--- config.mk ---
export PLATFORM = asap7
export DESIGN_NAME = friet_xaon_inverse_core_flat
export DESIGN_NICKNAME = d
export VERILOG_FILES = /design/src/rtl/friet_xaon_inverse_core_if.sv /design/src/rtl/friet_xaon_inverse_core.sv /design/src/flat_wrapper.sv
export SDC_FILE = /design/constraint.sdc
export NUM_CORES = 1
export LEC_CHECK = 0
export ABC_AREA = 1
export BUFFER_PORTS_ARGS = -buffer_cell BUFx2_ASAP7_75t_R
export CORE_MARGIN = 1
export CORE_UTILIZATION = 27
export CORNER = WC
export DETAILED_ROUTE_END_ITERATION = 10
export HOLD_SLACK_MARGIN = 5.0
export PLACE_DENSITY = 0.47
export SKIP_CTS_REPAIR_TIMING = 1
export SYNTH_ARGS = -nofsm -noshare
export SYNTH_HDL_FRONTEND = slang
export SYNTH_SLANG_ARGS = --single-unit
--- constraint.sdc ---
# times in ps, capacitances in fF
create_clock -name clk -period 580 [get_ports clk]
set_input_delay 87 -clock clk [delete_from_list [all_inputs] [get_ports clk]]
set_output_delay 87 -clock clk [all_outputs]
set_load 2 [all_outputs]
--- src/rtl/friet_xaon_inverse_core_if.sv ---
// Handshake bundle for the Friet XAON inverse core: one input and one output channel of three limbs.
// A channel transfers on a rising clk edge where valid and ready are both high; the sender holds valid and data stable until then.
interface friet_xaon_inverse_core_if #(
   parameter int W = 128
);
   logic         din_valid;
   logic         din_ready;
   logic [W-1:0] din_a;
   logic [W-1:0] din_b;
   logic [W-1:0] din_c;
   logic         dout_valid;
   logic         dout_ready;
   logic [W-1:0] dout_a;
   logic [W-1:0] dout_b;
   logic [W-1:0] dout_c;

   modport master (
      output din_valid, din_a, din_b, din_c, dout_ready,
      input  din_ready, dout_valid, dout_a, dout_b, dout_c
   );

   modport slave (
      input  din_valid, din_a, din_b, din_c, dout_ready,
      output din_ready, dout_valid, dout_a, dout_b, dout_c
   );
endinterface

--- src/rtl/friet_xaon_inverse_core.sv ---
// Iterative inverse of the coded XAON round stack: one inverse round per clock,
// round index ROUNDS-1 down to 0, so forward-then-inverse is the identity.
module friet_xaon_inverse_core #(
   parameter int W      = 128,
   parameter int ROUNDS = 24,
   parameter int R1     = 1,
   parameter int R2     = 8
) (
   input  logic                        clk,
   input  logic                        rst,
   friet_xaon_inverse_core_if.slave    bus,
   output logic                        busy,
   output logic [1:0]                  dbg_state
);

   typedef enum logic [1:0] {
      IDLE = 2'd0,
      RUN  = 2'd1,
      DONE = 2'd2
   } state_t;

   localparam logic [7:0] LAST_IDX = 8'(ROUNDS - 1);
   // Right-shift amounts completing each rotation; modulo keeps a zero rotation well defined.
   localparam int S1 = (W - R1) % W;
   localparam int S2 = (W - R2) % W;

   state_t       state;
   state_t       state_nx;
   logic [W-1:0] a_q;
   logic [W-1:0] b_q;
   logic [W-1:0] c_q;
   logic [7:0]   idx_q;
   logic [W-1:0] rot_b;
   logic [W-1:0] rot_c;
   logic [W-1:0] rc;
   logic [W-1:0] new_c;

   // The held state (a_q, b_q, c_q) plays the role of (x, y, z) for the round being undone.
   assign rot_b = (b_q << R1) | (b_q >> S1);
   assign rot_c = (c_q << R2) | (c_q >> S2);
   assign rc    = {{(W-8){1'b0}}, idx_q};
   assign new_c = (rot_b & rot_c) ^ a_q ^ rc;

   always_ff @(posedge clk) begin
      if (rst) begin
         state <= IDLE;
      end else begin
         state <= state_nx;
      end
   end

   always_comb begin
      state_nx = state;
      case (state)
         IDLE:    if (bus.din_valid) state_nx = RUN;
         RUN:     if (idx_q == 8'd0) state_nx = DONE;
         DONE:    if (bus.dout_ready) state_nx = IDLE;
         default: state_nx = IDLE;
      endcase
   end

   always_ff @(posedge clk) begin
      if (rst) begin
         a_q   <= '0;
         b_q   <= '0;
         c_q   <= '0;
         idx_q <= 8'd0;
      end else begin
         case (state)
            IDLE: begin
               if (bus.din_valid) begin
                  a_q   <= bus.din_a;
                  b_q   <= bus.din_b;
                  c_q   <= bus.din_c;
                  idx_q <= LAST_IDX;
               end
            end
            RUN: begin
               a_q <= b_q;
               b_q <= c_q;
               c_q <= new_c;
               if (idx_q != 8'd0) idx_q <= idx_q - 8'd1;
            end
            default: ;
         endcase
      end
   end

   // din_ready is masked by rst so nothing appears acceptable during the reset cycle itself.
   assign bus.din_ready  = (state == IDLE) && !rst;
   assign bus.dout_valid = (state == DONE);
   assign bus.dout_a     = a_q;
   assign bus.dout_b     = b_q;
   assign bus.dout_c     = c_q;
   assign busy           = (state == RUN) || (state == DONE);
   assign dbg_state      = state;

endmodule

--- src/flat_wrapper.sv ---
// flat-port wrapper written by rule: the top's interface ports become plain ports
module friet_xaon_inverse_core_flat 
#(
   parameter int W      = 128,
   parameter int ROUNDS = 24,
   parameter int R1     = 1,
   parameter int R2     = 8
)
  (clk, rst, busy, dbg_state, bus_din_valid, bus_din_a, bus_din_b, bus_din_c, bus_dout_ready, bus_din_ready, bus_dout_valid, bus_dout_a, bus_dout_b, bus_dout_c);
  friet_xaon_inverse_core_if #(.W(W)) bus_i ();
  input  logic clk;
  input  logic rst;
  output logic busy;
  output logic [1:0] dbg_state;
  input wire logic [$bits(bus_i.din_valid)-1:0] bus_din_valid;
  input wire logic [$bits(bus_i.din_a)-1:0] bus_din_a;
  input wire logic [$bits(bus_i.din_b)-1:0] bus_din_b;
  input wire logic [$bits(bus_i.din_c)-1:0] bus_din_c;
  input wire logic [$bits(bus_i.dout_ready)-1:0] bus_dout_ready;
  output wire logic [$bits(bus_i.din_ready)-1:0] bus_din_ready;
  output wire logic [$bits(bus_i.dout_valid)-1:0] bus_dout_valid;
  output wire logic [$bits(bus_i.dout_a)-1:0] bus_dout_a;
  output wire logic [$bits(bus_i.dout_b)-1:0] bus_dout_b;
  output wire logic [$bits(bus_i.dout_c)-1:0] bus_dout_c;
  assign bus_i.din_valid = bus_din_valid;
  assign bus_i.din_a = bus_din_a;
  assign bus_i.din_b = bus_din_b;
  assign bus_i.din_c = bus_din_c;
  assign bus_i.dout_ready = bus_dout_ready;
  assign bus_din_ready = bus_i.din_ready;
  assign bus_dout_valid = bus_i.dout_valid;
  assign bus_dout_a = bus_i.dout_a;
  assign bus_dout_b = bus_i.dout_b;
  assign bus_dout_c = bus_i.dout_c;
  friet_xaon_inverse_core #(.W(W), .ROUNDS(ROUNDS), .R1(R1), .R2(R2)) u_core (.clk(clk), .rst(rst), .bus(bus_i), .busy(busy), .dbg_state(dbg_state));
endmodule
==> results summary, run 1 <==
The flow ran to the end, and the final reports show no timing, DRC or antenna violations. The slack of the worst reg-to-reg path came out at roughly 57 ps. The share of the yosys chip area belonging to registers came out at between 30% and 40%. The net count of the finished layout is roughly 4,300.

The floorplan step set the die height to approximately 38 microns. After synthesis, the most frequently instantiated cells are 397 x INVx1, 395 x AOI21x1, 394 x DFFHQNx1, 394 x NAND2x1, 376 x AO21x1. The maximum clock insertion buffer count is 3.

The detailed-routing wirelength on M2 is between 5 and 6 mm. The I/O pin count is 777. The peak clock frequency supported by timing came out at 1.81 GHz.

Setup repair after global routing left no endpoint under its margin. The number of hold-slack violations in the final timing report came out at 0. The leakage power came out at 5.04 uW.

The number of maximum-capacitance constraint violations is 0. The number of cells produced by synthesis is between 2,000 and 3,000. The synthesized area is 343 sq um. The most used flip-flop cell after synthesis is DFFHQNx1. Dividing the detail-routed via count by the number of cells gives approximately 6.9.

Power spread over the standard cell area amounts to 5050 nW/um^2. For this run, the detailed router's first-pass iteration total came to 4. STA classifies the critical path startpoint as a flip-flop.

The share of final-layout standard cells stronger than drive strength 1 is 43.1%. The sink count of the clock tree is 394. The endpoint arrival time on the critical path is 465 ps.

The sequential cell fraction of total power is 38.6%. The final-layout setup total negative slack is 0 ps. The internal portion of total power is 1430 uW. The portion of total power attributed to the clock network is 24.6%. The M3 layer wire length in the routed design is 5.55 mm. The required time of the worst setup path came out at 493 ps.

The post-synth net total is 3,257. TritonCTS built the clock tree. Combinational cells account for 36.8% of the total power.

The global-route wire length before repair came out at 17.5 mm. By startpoint and endpoint, the worst setup path is classified as reg2out. The share of the clock period used by the worst path came out at 95.2%. Traced cell by cell, the critical path runs through NAND2x2 > INVx8 > OR2x2 > BUFx2.

Buffers placed on the I/O ports in this run total 776. The average routed wire per standard cell came out at 2.95 microns. In this run, distinct cell masters in the synthesized netlist total 22.

The count of antenna diodes in the layout came out at 0. Once the floorplan was initialized, standard cells occupied 27.3% of the core. The total number of vias is 29,500.

The area fraction of the dominant cell type after synthesis came out at 33.5%. The die extent in x came out at 37.7 microns. The proportion of total power due to net switching came out at 35.2%. Relative to the synthesized area, the layout overhead comes to 27.8%. For this run, the slowest stage of the critical path takes between 100 and 150 ps. Entering global routing, the biggest net connects 70 pins.

The number of synthesized register bits came out at 394. The total of warnings raised by yosys came out at 1. At the pin with the least slew margin, the transition time is between 200 and 250 ps.

The number of DRC markers in iteration 0 came out at 277. The final non-filler cell total is 4,265. CTS placed an instance of BUFx8 at the clock tree root. For the finished layout, the period the worst path requires is 552 ps.

Along the worst path, the maximum fanout reaches 26. Clock-pin slew was measured on the worst setup and hold paths at roughly 25 ps. The congestion estimate from routability-driven global placement came to a little under 0.6. The cell type with the largest total area after synthesis is DFFHQNx1.

In the post-synthesis netlist, the biggest area contributors are DFFHQNx1 33%, AOI21x1 13%, NAND2x1 10%, AO21x1 9.6%, OA21x2 7.9%. The total core area came out at 1260 sq um. The post-synthesis async set-or-reset flop share is 0%.

The via count of the first global-routing pass is 25,300. Fill cells in the final layout number 6,304. The instance count after placement with tap cells included is 3,828. TritonCTS created 26 clock buffers. The cell type of the slowest stage on the worst timing path is DFFHQNx2. The setup clock skew after layout is 20.2 ps. The post-detailed-placement half-perimeter wirelength came out at 9.60 mm.

The switching power total came out at between 700 and 800 uW. The highest ir drop seen on vdd is 2230 uV. The total grt overflow is 0. Dividing the synthesized area by the synthesized cell count gives 0.120 sq um. The number of remaining DRC errors came out at 0. The total die area came out at 1420 sq um.

The number of pins with negative max-slew slack in the final report was 0. For this block, the routed nets add up to 12.6 mm of wire. The cell row count came out at 131. The worst pin sits at a relative slew slack of 33.3%. The final-report setup violation count came out at 0. The class of the worst hold path is in2reg.

The later pin in the worst-skew pair is clocked with a latency of 148 ps. Across all hold checks on the routed design, the worst slack comes to 15.0 ps. The kind of end point of the critical path is an output port. In this run the number of H-tree levels came out at 1.

For this run, the total global-route usage over all layers was measured as 10.1%. The residual antenna-violating net count after detailed routing is 0. INVx1 is the most common cell in the netlist. Summed over all nets, wire length on M4 after detailed routing comes to 1.18 mm.
-- flip-flops by register name (all words and copies together), names as in the netlist --
register,flops
u_core.bus.dout_a,128
u_core.bus.dout_b,128
u_core.bus.dout_c,128
u_core.idx_q,8
u_core.dbg_state,2
-- final timing paths --
path	from	to	cells after the start
max	u_core.dbg_state[1]	busy	4
min	bus_din_b[111]	u_core.bus.dout_b[111]	4
max reg2reg	u_core.dbg_state[0]	u_core.bus.dout_c[10]	8
min reg2reg	u_core.bus.dout_b[51]	u_core.bus.dout_a[51]	2
-- area by class of cell --
type                       instances  area, sq um  share of cell area, %
timing repair inverter             1       0.0875                 0.0200
timing repair buffer            1235         92.6                   21.1
clock inverter                     1       0.0729                 0.0166
sequential                       394          115                   26.2
tap                              328         9.56                   2.18
multi-input combinational       1859          193                   43.9
clock buffer                      47         10.8                   2.47
inverter                         400         17.8                   4.06
-- worst max-delay path: cells and delay by family (launching register included) --
family | cells | cell delay, ps
buffers and inverters | 2 | 82
and+or+nand+nor | 2 | 111
DFF | 1 | 120
-- logic make-up (layout without fill, tap and decap cells) --
group,Yosys count,count (layout),share of synthesized area [%]
buffers and inverters,616,1684,10.4
flip-flops,394,394,33.5
AO/OA/AOI/OAI,1174,1174,35.6
AND/OR/NAND/NOR,548,548,14.1
XOR/XNOR,137,137,6.40
-- per-layer routing --
layer / vias to the layer above / track usage, % / part of all wire (%)
M7: - / 0 / 0
M6: 2 / 0.0346 / 0.040
M5: 4 / 2.09 / 3.1
M4: 386 / 4.51 / 9.4
M3: 1717 / 18.5 / 44
M2: 16100 / 24.4 / 43
M1: 11300 / - / -
-- layout by cell type (no fill, tap or decap), drive strengths merged, types with 2 or more instances in the layout --
cell type / n
BUF: 1282
INV: 402
NAND2: 396
AOI21: 395
DFFHQN: 394
AO21: 376
OA21: 266
NOR2: 139
XOR2: 137
OAI21: 134
AND3: 4
NAND3: 3
AND2: 3
AOI211: 3
OR2: 2
-- per-stage QoR --
stage | util, % | cell area, sq um | total power, uW | worst slack [ps]
2_1_floorplan | - | 343 | 1430 | 167
3_3_place_gp | 31.7 | 399 | 1650 | 82.5
3_5_place_dp | 31.7 | 399 | 1650 | 78.6
4_1_cts | 32.6 | 410 | 2190 | -49.2
5_1_grt | 34.8 | 438 | 2290 | 1.01
6_report | 34.8 | 438 | 2210 | 28.1
-- power groups by stage --
stage	Clock, uW	Combinational, uW	Sequential [uW]
after floorplan	0	588	845
after global placement	0	779	876
after detailed placement	0	777	875
after CTS	553	780	855
after global routing	573	856	862
final	546	814	854
Note: power is estimated with default switching activity, not from simulation.
==> inputs of run 2 (changes only) <==
--- a/config.mk
+++ b/config.mk
@@ -5,7 +5,7 @@
 export SDC_FILE = /design/constraint.sdc
 export NUM_CORES = 1
 export LEC_CHECK = 0
-export ABC_AREA = 1
+export ABC_AREA = 0
 export BUFFER_PORTS_ARGS = -buffer_cell BUFx2_ASAP7_75t_R
 export CORE_MARGIN = 1
 export CORE_UTILIZATION = 27
@@ -13,6 +13,7 @@
 export DETAILED_ROUTE_END_ITERATION = 10
 export HOLD_SLACK_MARGIN = 5.0
 export PLACE_DENSITY = 0.47
+export REMOVE_ABC_BUFFERS = 1
 export SKIP_CTS_REPAIR_TIMING = 1
 export SYNTH_ARGS = -nofsm -noshare
 export SYNTH_HDL_FRONTEND = slang
==> run 2 against run 1 <==
Final cell count shrank 6.8%. Critical path depth grew 1. Area after synthesis grew 0.11%. First-iteration DRC count grew 110%. Worst hold slack lost 0.96 ps. Via count grew 0.34%. Clock skew shrank 2.4 ps. Sequential cell count is the same. Global-route usage is essentially flat. Die area grew 0.10%. Routed wire length shrank 0.25%. Utilization shrank 0.14 points. Critical endpoint unchanged.
==> results summary, run 2 <==
The number of synthesized register bits came out at about 390. The floorplan step set the die height to 37.7 microns. At the worst endpoint, the required time is 493 ps. The slack of the worst reg-to-reg path is ~64 ps. In the post-synthesis netlist, the biggest area contributors are DFFHQNx1 33%, AOI211x1 13%, OAI21x1 8.8%, OA211x2 8.7%, INVx1 6.6%. The total buffers and inverters traversed by the critical path came out at 3.

The cell type with the largest total area after synthesis is DFFHQNx1. Based on the critical path, the design can be clocked at up to 1.82 GHz. In the synthesized netlist the dominant register cell turns out to be DFFHQNx1. Across the run, the number of max-cap violations was 0. The area of placed instances is 401 sq um. The post-synthesis async set-or-reset flop share came out at 0%. The clock transition time at the flip-flop clock pins of the worst setup and hold paths is 23 ps. The run finished with clean final reports. The worst reg2reg path depth is 5.

The post-route standard cell area excluding fillers is ~440 sq um. The cell with the most instances after synthesis is INVx1. The detailed-route vias per instance is 7.44. Dividing total power by cell area gives a power density of 5100 nW/um^2. The global-route wire length before repair came out at 17.5 mm. The root buffer cell chosen for the clock tree is BUFx8. The sink count of the clock tree came out at 394. The sum of routed wire length over all layers came out at 12.6 mm. In this run the worst path has a maximum fanout of 53. The clock passes through at most 3 buffers. The endpoint arrival time on the critical path is 461 ps. For this run, the slowest stage of the critical path takes 113 ps.

The insertion delay to the later sink of the worst-skew pair is 147 ps. about 800 I/O pins were placed. The total core area is 1260 sq um. The average routed wire per standard cell is 3.16 microns.

The share of the yosys chip area belonging to registers is 33.4%. The repair_antennas step left the layout with diodes totalling 0. The setup clock skew after layout is 17.8 ps. The synthesized area is ~340 sq um. The CTS buffer count came out at 27. The via count of the first global-routing pass is 25,500.

After floorplanning, the core was divided into approximately 130 placement rows. In this run the mean area of a mapped cell was 0.131 sq um. The die extent in x is 37.7 microns. The synthesis-to-finish area growth is 27.3%. The number of DRC markers in iteration 0 came out at 586. The total grt overflow came out at 0. The share of the clock period used by the worst path came out at 94.5%. The transition time at the pin with the least slew margin came out at approximately 250 ps. In the final layout, the share of cells above drive strength 1 is 45.9%. The highest ir drop seen on vdd came out at 1870 uV. For hold timing, the worst endpoint is u_core.bus.dout_c[31]. Summed over all failing endpoints, the final setup total negative slack is 0 ps. The total die area came out at 1420 sq um. The type of the worst setup path is reg2out. The clock tree from TritonCTS is built. In the layout the commonest cells are 1,177 x BUFx2, 517 x INVx1, 392 x DFFHQNx1. Counting instances in the post-synthesis netlist gives the leading cell types as 517 x INVx1, 394 x DFFHQNx1, 258 x OAI21x1, 257 x AOI211x1, 256 x OA211x2. The family with the most delay on the worst path is buffers and inverters. The worst setup path is captured at an output port. The endpoint identified for the worst register-to-register timing path is u_core.bus.dout_b[73]. Detailed placement finished with a half-perimeter wire length of 9.34 mm. The class of the worst hold path is in2reg.

The worst hold path depth came out at 4. The H-tree level count came out at 1. Setup repair after global routing left no endpoint under its margin. The final-report setup violation count is 0.

The normalized max-slew margin is 21.0%. The residual antenna-violating net count after detailed routing is 0. The area fraction of the dominant cell type after synthesis came out at between 30% and 40%. The maximum number of pins on one net before global-route repair is 73. The minimum clock period came out at 548 ps.

The leakage power is 4.74 uW. The startpoint identified for the worst hold timing path is bus_din_c[31]. Traced cell by cell, the critical path runs through INVx3 > NAND2x2 > BUFx6f > NAND2x1 > BUFx2.

Leaving out fill and tap cells, the most frequent cell in the layout is BUFx2. The number of I/O port buffers came out at 776. The netlist uses 28 different library cells. The first-pass iteration count of the detailed router came out at 7.

The number of pins with negative max-slew slack in the final report is 0. The number of cells produced by synthesis came out at 2,620. The total of warnings raised by yosys is 1.

The final estimated routing congestion in global placement came out at 0.583. Among all stages on the critical path, the largest delay is contributed by DFFHQNx3. The total number of vias is 29,600. The number of hold-slack violations in the final timing report is 0. The starting density of the core is 27.3%. The launching point of the worst reg2reg path is u_core.dbg_state[0]. The net total in the final layout is 4,015.

The worst setup path is launched from a flip-flop. For this run, design rule violations remaining after detail routing come to 0. The global-route total usage across every layer is 10.1%.
[run 2: cells by family after synthesis]
| kind of cell | share of synthesized area, % |
|---|---|
| AOI/OAI and AO/OA | 40.9 |
| and+or+nand+nor | 7.26 |
| DFF | 33.4 |
| buffers and inverters | 12.0 |
| xor gates and xnor gates | 6.40 |
[run 2: final cells by class]
cell class | count | area, sq um
Clock buffer | 44 | 10.1
Clock inverter | 4 | 0.365
Fill cell | 6190 | 823
Inverter | 519 | 22.9
Multi-Input combinational cell | 1462 | 188
Sequential cell | 394 | 115
Tap cell | 328 | 9.56
Timing Repair Buffer | 1223 | 92.0
[run 2: layer usage]
metal / track usage (%) / wire (microns) / up-vias
M5: 2.20 / 438 / 6
M1: - / - / 11000
M3: 18.9 / 5710 / 1769
M2: 24.1 / 5240 / 16400
M4: 4.11 / 1170 / 414
M7: 0 / 0 / -
M6: 0.0605 / 5 / 0
[run 2: how the worst max path moves through the flow]
stage	start	end	slack [ps]	cells past startpoint
floorplan	u_core.dbg_state[0]	u_core.bus.dout_a[0]	-5418	3
global placement	u_core.dbg_state[0]	u_core.bus.dout_b[73]	91	5
detailed placement	u_core.dbg_state[0]	u_core.bus.dout_b[73]	91	5
CTS	u_core.dbg_state[1]	dbg_state[1]	-48	3
global route	u_core.dbg_state[0]	busy	2	5
finish	u_core.dbg_state[0]	busy	32	5
[run 2: power breakdown]
group          leakage [uW]  internal [uW]  switching [uW]
Sequential             1.11            771            98.4
Combinational          3.41            379             449
Clock                 0.217            282             246
Total                  4.74           1430             793
[run 2: worst reg2reg max path, stage delays in order (launching register included)]
cell and delay [ps]:
DFFHQNx3 97, BUFx5 83, BUFx6f 104, OAI21x1 105
OA211x2 70, AOI211x1 24
[run 2: metrics by stage]
stage	hold slack [ps]	power (uW)	utilization (%)	worst slack, ps	cells
floorplan	78.3	1540	-	-5418	2375
global placement	84.9	1700	31.8	91.5	3578
detailed placement	84.6	1690	31.8	90.7	3578
CTS	-18.7	2220	32.7	-48.0	3626
global route	4.58	2310	34.7	2.12	3974
finish	14.1	2230	34.7	31.9	3974
==> inputs of run 3 (changes only) <==
--- a/config.mk
+++ b/config.mk
@@ -8,11 +8,11 @@
 export ABC_AREA = 0
 export BUFFER_PORTS_ARGS = -buffer_cell BUFx2_ASAP7_75t_R
 export CORE_MARGIN = 1
-export CORE_UTILIZATION = 27
+export CORE_UTILIZATION = 37
 export CORNER = WC
 export DETAILED_ROUTE_END_ITERATION = 10
 export HOLD_SLACK_MARGIN = 5.0
-export PLACE_DENSITY = 0.47
+export PLACE_DENSITY = 0.6
 export REMOVE_ABC_BUFFERS = 1
 export SKIP_CTS_REPAIR_TIMING = 1
 export SYNTH_ARGS = -nofsm -noshare
==> constraint.sdc (replaced) <==
# times in ps, capacitances in fF
create_clock -name clk -period 575 [get_ports clk]
set_input_delay 86.25 -clock clk [delete_from_list [all_inputs] [get_ports clk]]
set_output_delay 86.25 -clock clk [all_outputs]
set_load 2 [all_outputs]
==> run 3 against run 2 <==
Final cell count shrank 4.2%. Clock-buffer cell count is 7 lower. Critical path depth fell by 1. Total power up 0.31%. Global-route usage is 1.8 points higher. Non-clock buffer count is 115 lower. Clock skew grew 0.077 ps. First-iteration DRC count up 28%. Die area fell by 26%. Combinational power decreased by 2%. Critical endpoint is now dbg_state[1]. Highest routed layer unchanged.
==> results summary, run 3 (synthesis results as in run 2) <==
The I/O pin count is 777. The slowest stage of the critical path belongs to the cell DFFHQNx1. The total number of vias came out at 28,900.

The total core area is between 900 and 1000 sq um. The M3 layer wire length in the routed design is between 4 and 5 mm. The via count of the first global-routing pass came out at 25,300. In this run the worst setup path begins at u_core.dbg_state[1]. After detailed routing, the total wire length is 11.0 mm. The run finished with clean final reports. The normalized max-slew margin came out at 20.6%. The number of pins with negative max-slew slack in the final report is 0. Summed over all nets, wire length on M4 after detailed routing comes to 1.28 mm.

Across all register-to-register paths, the minimum setup slack is between 40 and 50 ps. The most common cell after layout, fill and taps aside is BUFx2. The first-pass iteration count of the detailed router came out at 4. The finished cells cover 428 sq um. The count of fill cells added during filler insertion is ~4,700. The endpoint arrival time on the critical path is 480 ps. The post-route total power is 2240 uW. The sink count of the clock tree is about 390. The final worst setup slack came out at 8.58 ps. Entering global routing, the biggest net connects 76 pins. Leaving out fill and tap cells, the most frequent cells in the layout are 1,067 x BUFx2, 517 x INVx1, 393 x DFFHQNx1. The average routed wire per standard cell is 2.89 microns. The total grt overflow is 0. Routed signal wires occupy layers up through M6. The final-report setup violation count is 0. The detailed-route vias per instance is 7.59. Routability-driven placement finished with a final weighted congestion of 0.592. The residual antenna-violating net count after detailed routing came out at 0. The final non-filler cell total came out at 3,809. Of all nets on the critical path, the largest fanout is 37. The synthesis-to-finish area growth came out at 24.5%.

The CTS buffer count came out at 25. The global-route total usage across every layer came out at 11.9%. The master cell of the clock root buffer is BUFx8. The leakage power came out at 4.62 uW. The post-detailed-placement half-perimeter wirelength came out at 8.13 mm.

The clock transition time at the flip-flop clock pins of the worst setup and hold paths is 26 ps. The share of final-layout standard cells stronger than drive strength 1 is 44.1%. The critical path's most frequent cell is BUFx2. The worst reg2reg path depth came out at 6. The die height is 32.5 microns.

The peak clock frequency supported by timing is 1.77 GHz. The worst setup path is launched from a flip-flop. The number of DRC markers in iteration 0 is approximately 750. The detailed-routing wirelength on M2 is 4.24 mm.

The power per standard cell area is 5230 nW/um^2. The share of the clock period used by the worst path is 98.5%. The instance count after placement with tap cells included came out at 3,516. In this run the critical register-to-register path is captured at u_core.bus.dout_a[14]. The transition time at the pin with the least slew margin is 254 ps. The number of hold-slack violations in the final timing report came to 0. The startpoint identified for the worst register-to-register timing path is u_core.dbg_state[0]. Setup repair after global routing could not meet its margin everywhere. The class of the worst hold path is in2reg. The global-route wire length before repair came out at 15.6 mm. The floorplan step defined a die boundary enclosing between 1000 and 1500 sq um. The critical path goes through BUFx2 > INVx13 > BUFx6f > BUFx2.

The maximum clock insertion buffer count came out at 3. The cell row count is 112. The required time of the worst setup path is 489 ps. The kind of end point of the critical path is an output port. The clock tree from TritonCTS is built. The number of remaining DRC errors came out at 0.

The highest ir drop seen on vdd is 2100 uV. The count of antenna diodes in the layout is 0. The insertion delay to the later sink of the worst-skew pair is ~140 ps. The largest single stage delay on the critical path is 80 ps.

The number of maximum-capacitance constraint violations is 0. Between clock sinks in the finished design, the worst skew comes to 17.9 ps. The starting density of the core is 37.4%. The net total in the final layout came out at 3,898. Port buffering added 776 buffers. The setup slack after placement came out at between 70 and 80 ps. In this run the worst setup path terminates at dbg_state[1]. The minimum clock period is 566 ps. The final hold slack came out at 9.70 ps. The die is 32.5 microns wide.

The H-tree level count came out at 1. Summing all placed instances gives a cell area of 399 sq um. The critical path is of the reg2out type.
run 3: cell types whose count changed in the layout (fill, tap and decap cells not counted), sizes merged:
cell,change
INV,+4
BUF,-122
run 3: how the worst min path moves through the flow:
| stage | from | end | cells past startpoint |
|---|---|---|---|
| 4_1_cts | bus_dout_ready | u_core.dbg_state[1] | 3 |
| 2_1_floorplan | rst | u_core.bus.dout_c[0] | 1 |
| 5_1_grt | bus_din_a[45] | u_core.bus.dout_a[45] | 4 |
| 3_3_place_gp | u_core.bus.dout_a[67] | u_core.bus.dout_a[67] | 1 |
| 6_report | bus_din_c[0] | u_core.bus.dout_c[0] | 4 |
| 3_5_place_dp | u_core.bus.dout_a[47] | u_core.bus.dout_a[47] | 1 |
run 3: area by class of cell:
cell class              instances  area, sq um  area share (%)
repair buffers               1108         83.2            19.5
inverters                     519         22.9            5.36
flip-flops and latches        394          115            26.9
multi-input cells            1462          188            43.9
clock buffers                  37         10.3            2.40
clock inverters                 8        0.612           0.143
well taps                     281         8.19            1.92
run 3: metal layers:
layer | GRT usage [%] | vias to the layer above
M1 | - | 10700
M2 | 28.1 | 15700
M3 | 22.3 | 1995
M4 | 4.83 | 467
M5 | 3.00 | 4
M6 | 0 | 0
M7 | 0 | -
run 3: power breakdown:
group	switching (uW)	internal (uW)
sequential	98.1	778
combinational	440	374
clock	242	301
total	781	1450
run 3: per-stage QoR:
step                TNS [ps]  util (%)
detailed placement         0      43.4
floorplan           -2126750         -
global placement           0      43.4
global route           -12.8      46.5
CTS                    -47.0      44.5
finish                     0      46.5
run 3: worst max-delay path: cells and delay by family, from the launching register on:
kind,cells,cell delay [ps]
buf+inv,4,224
flops,1,80
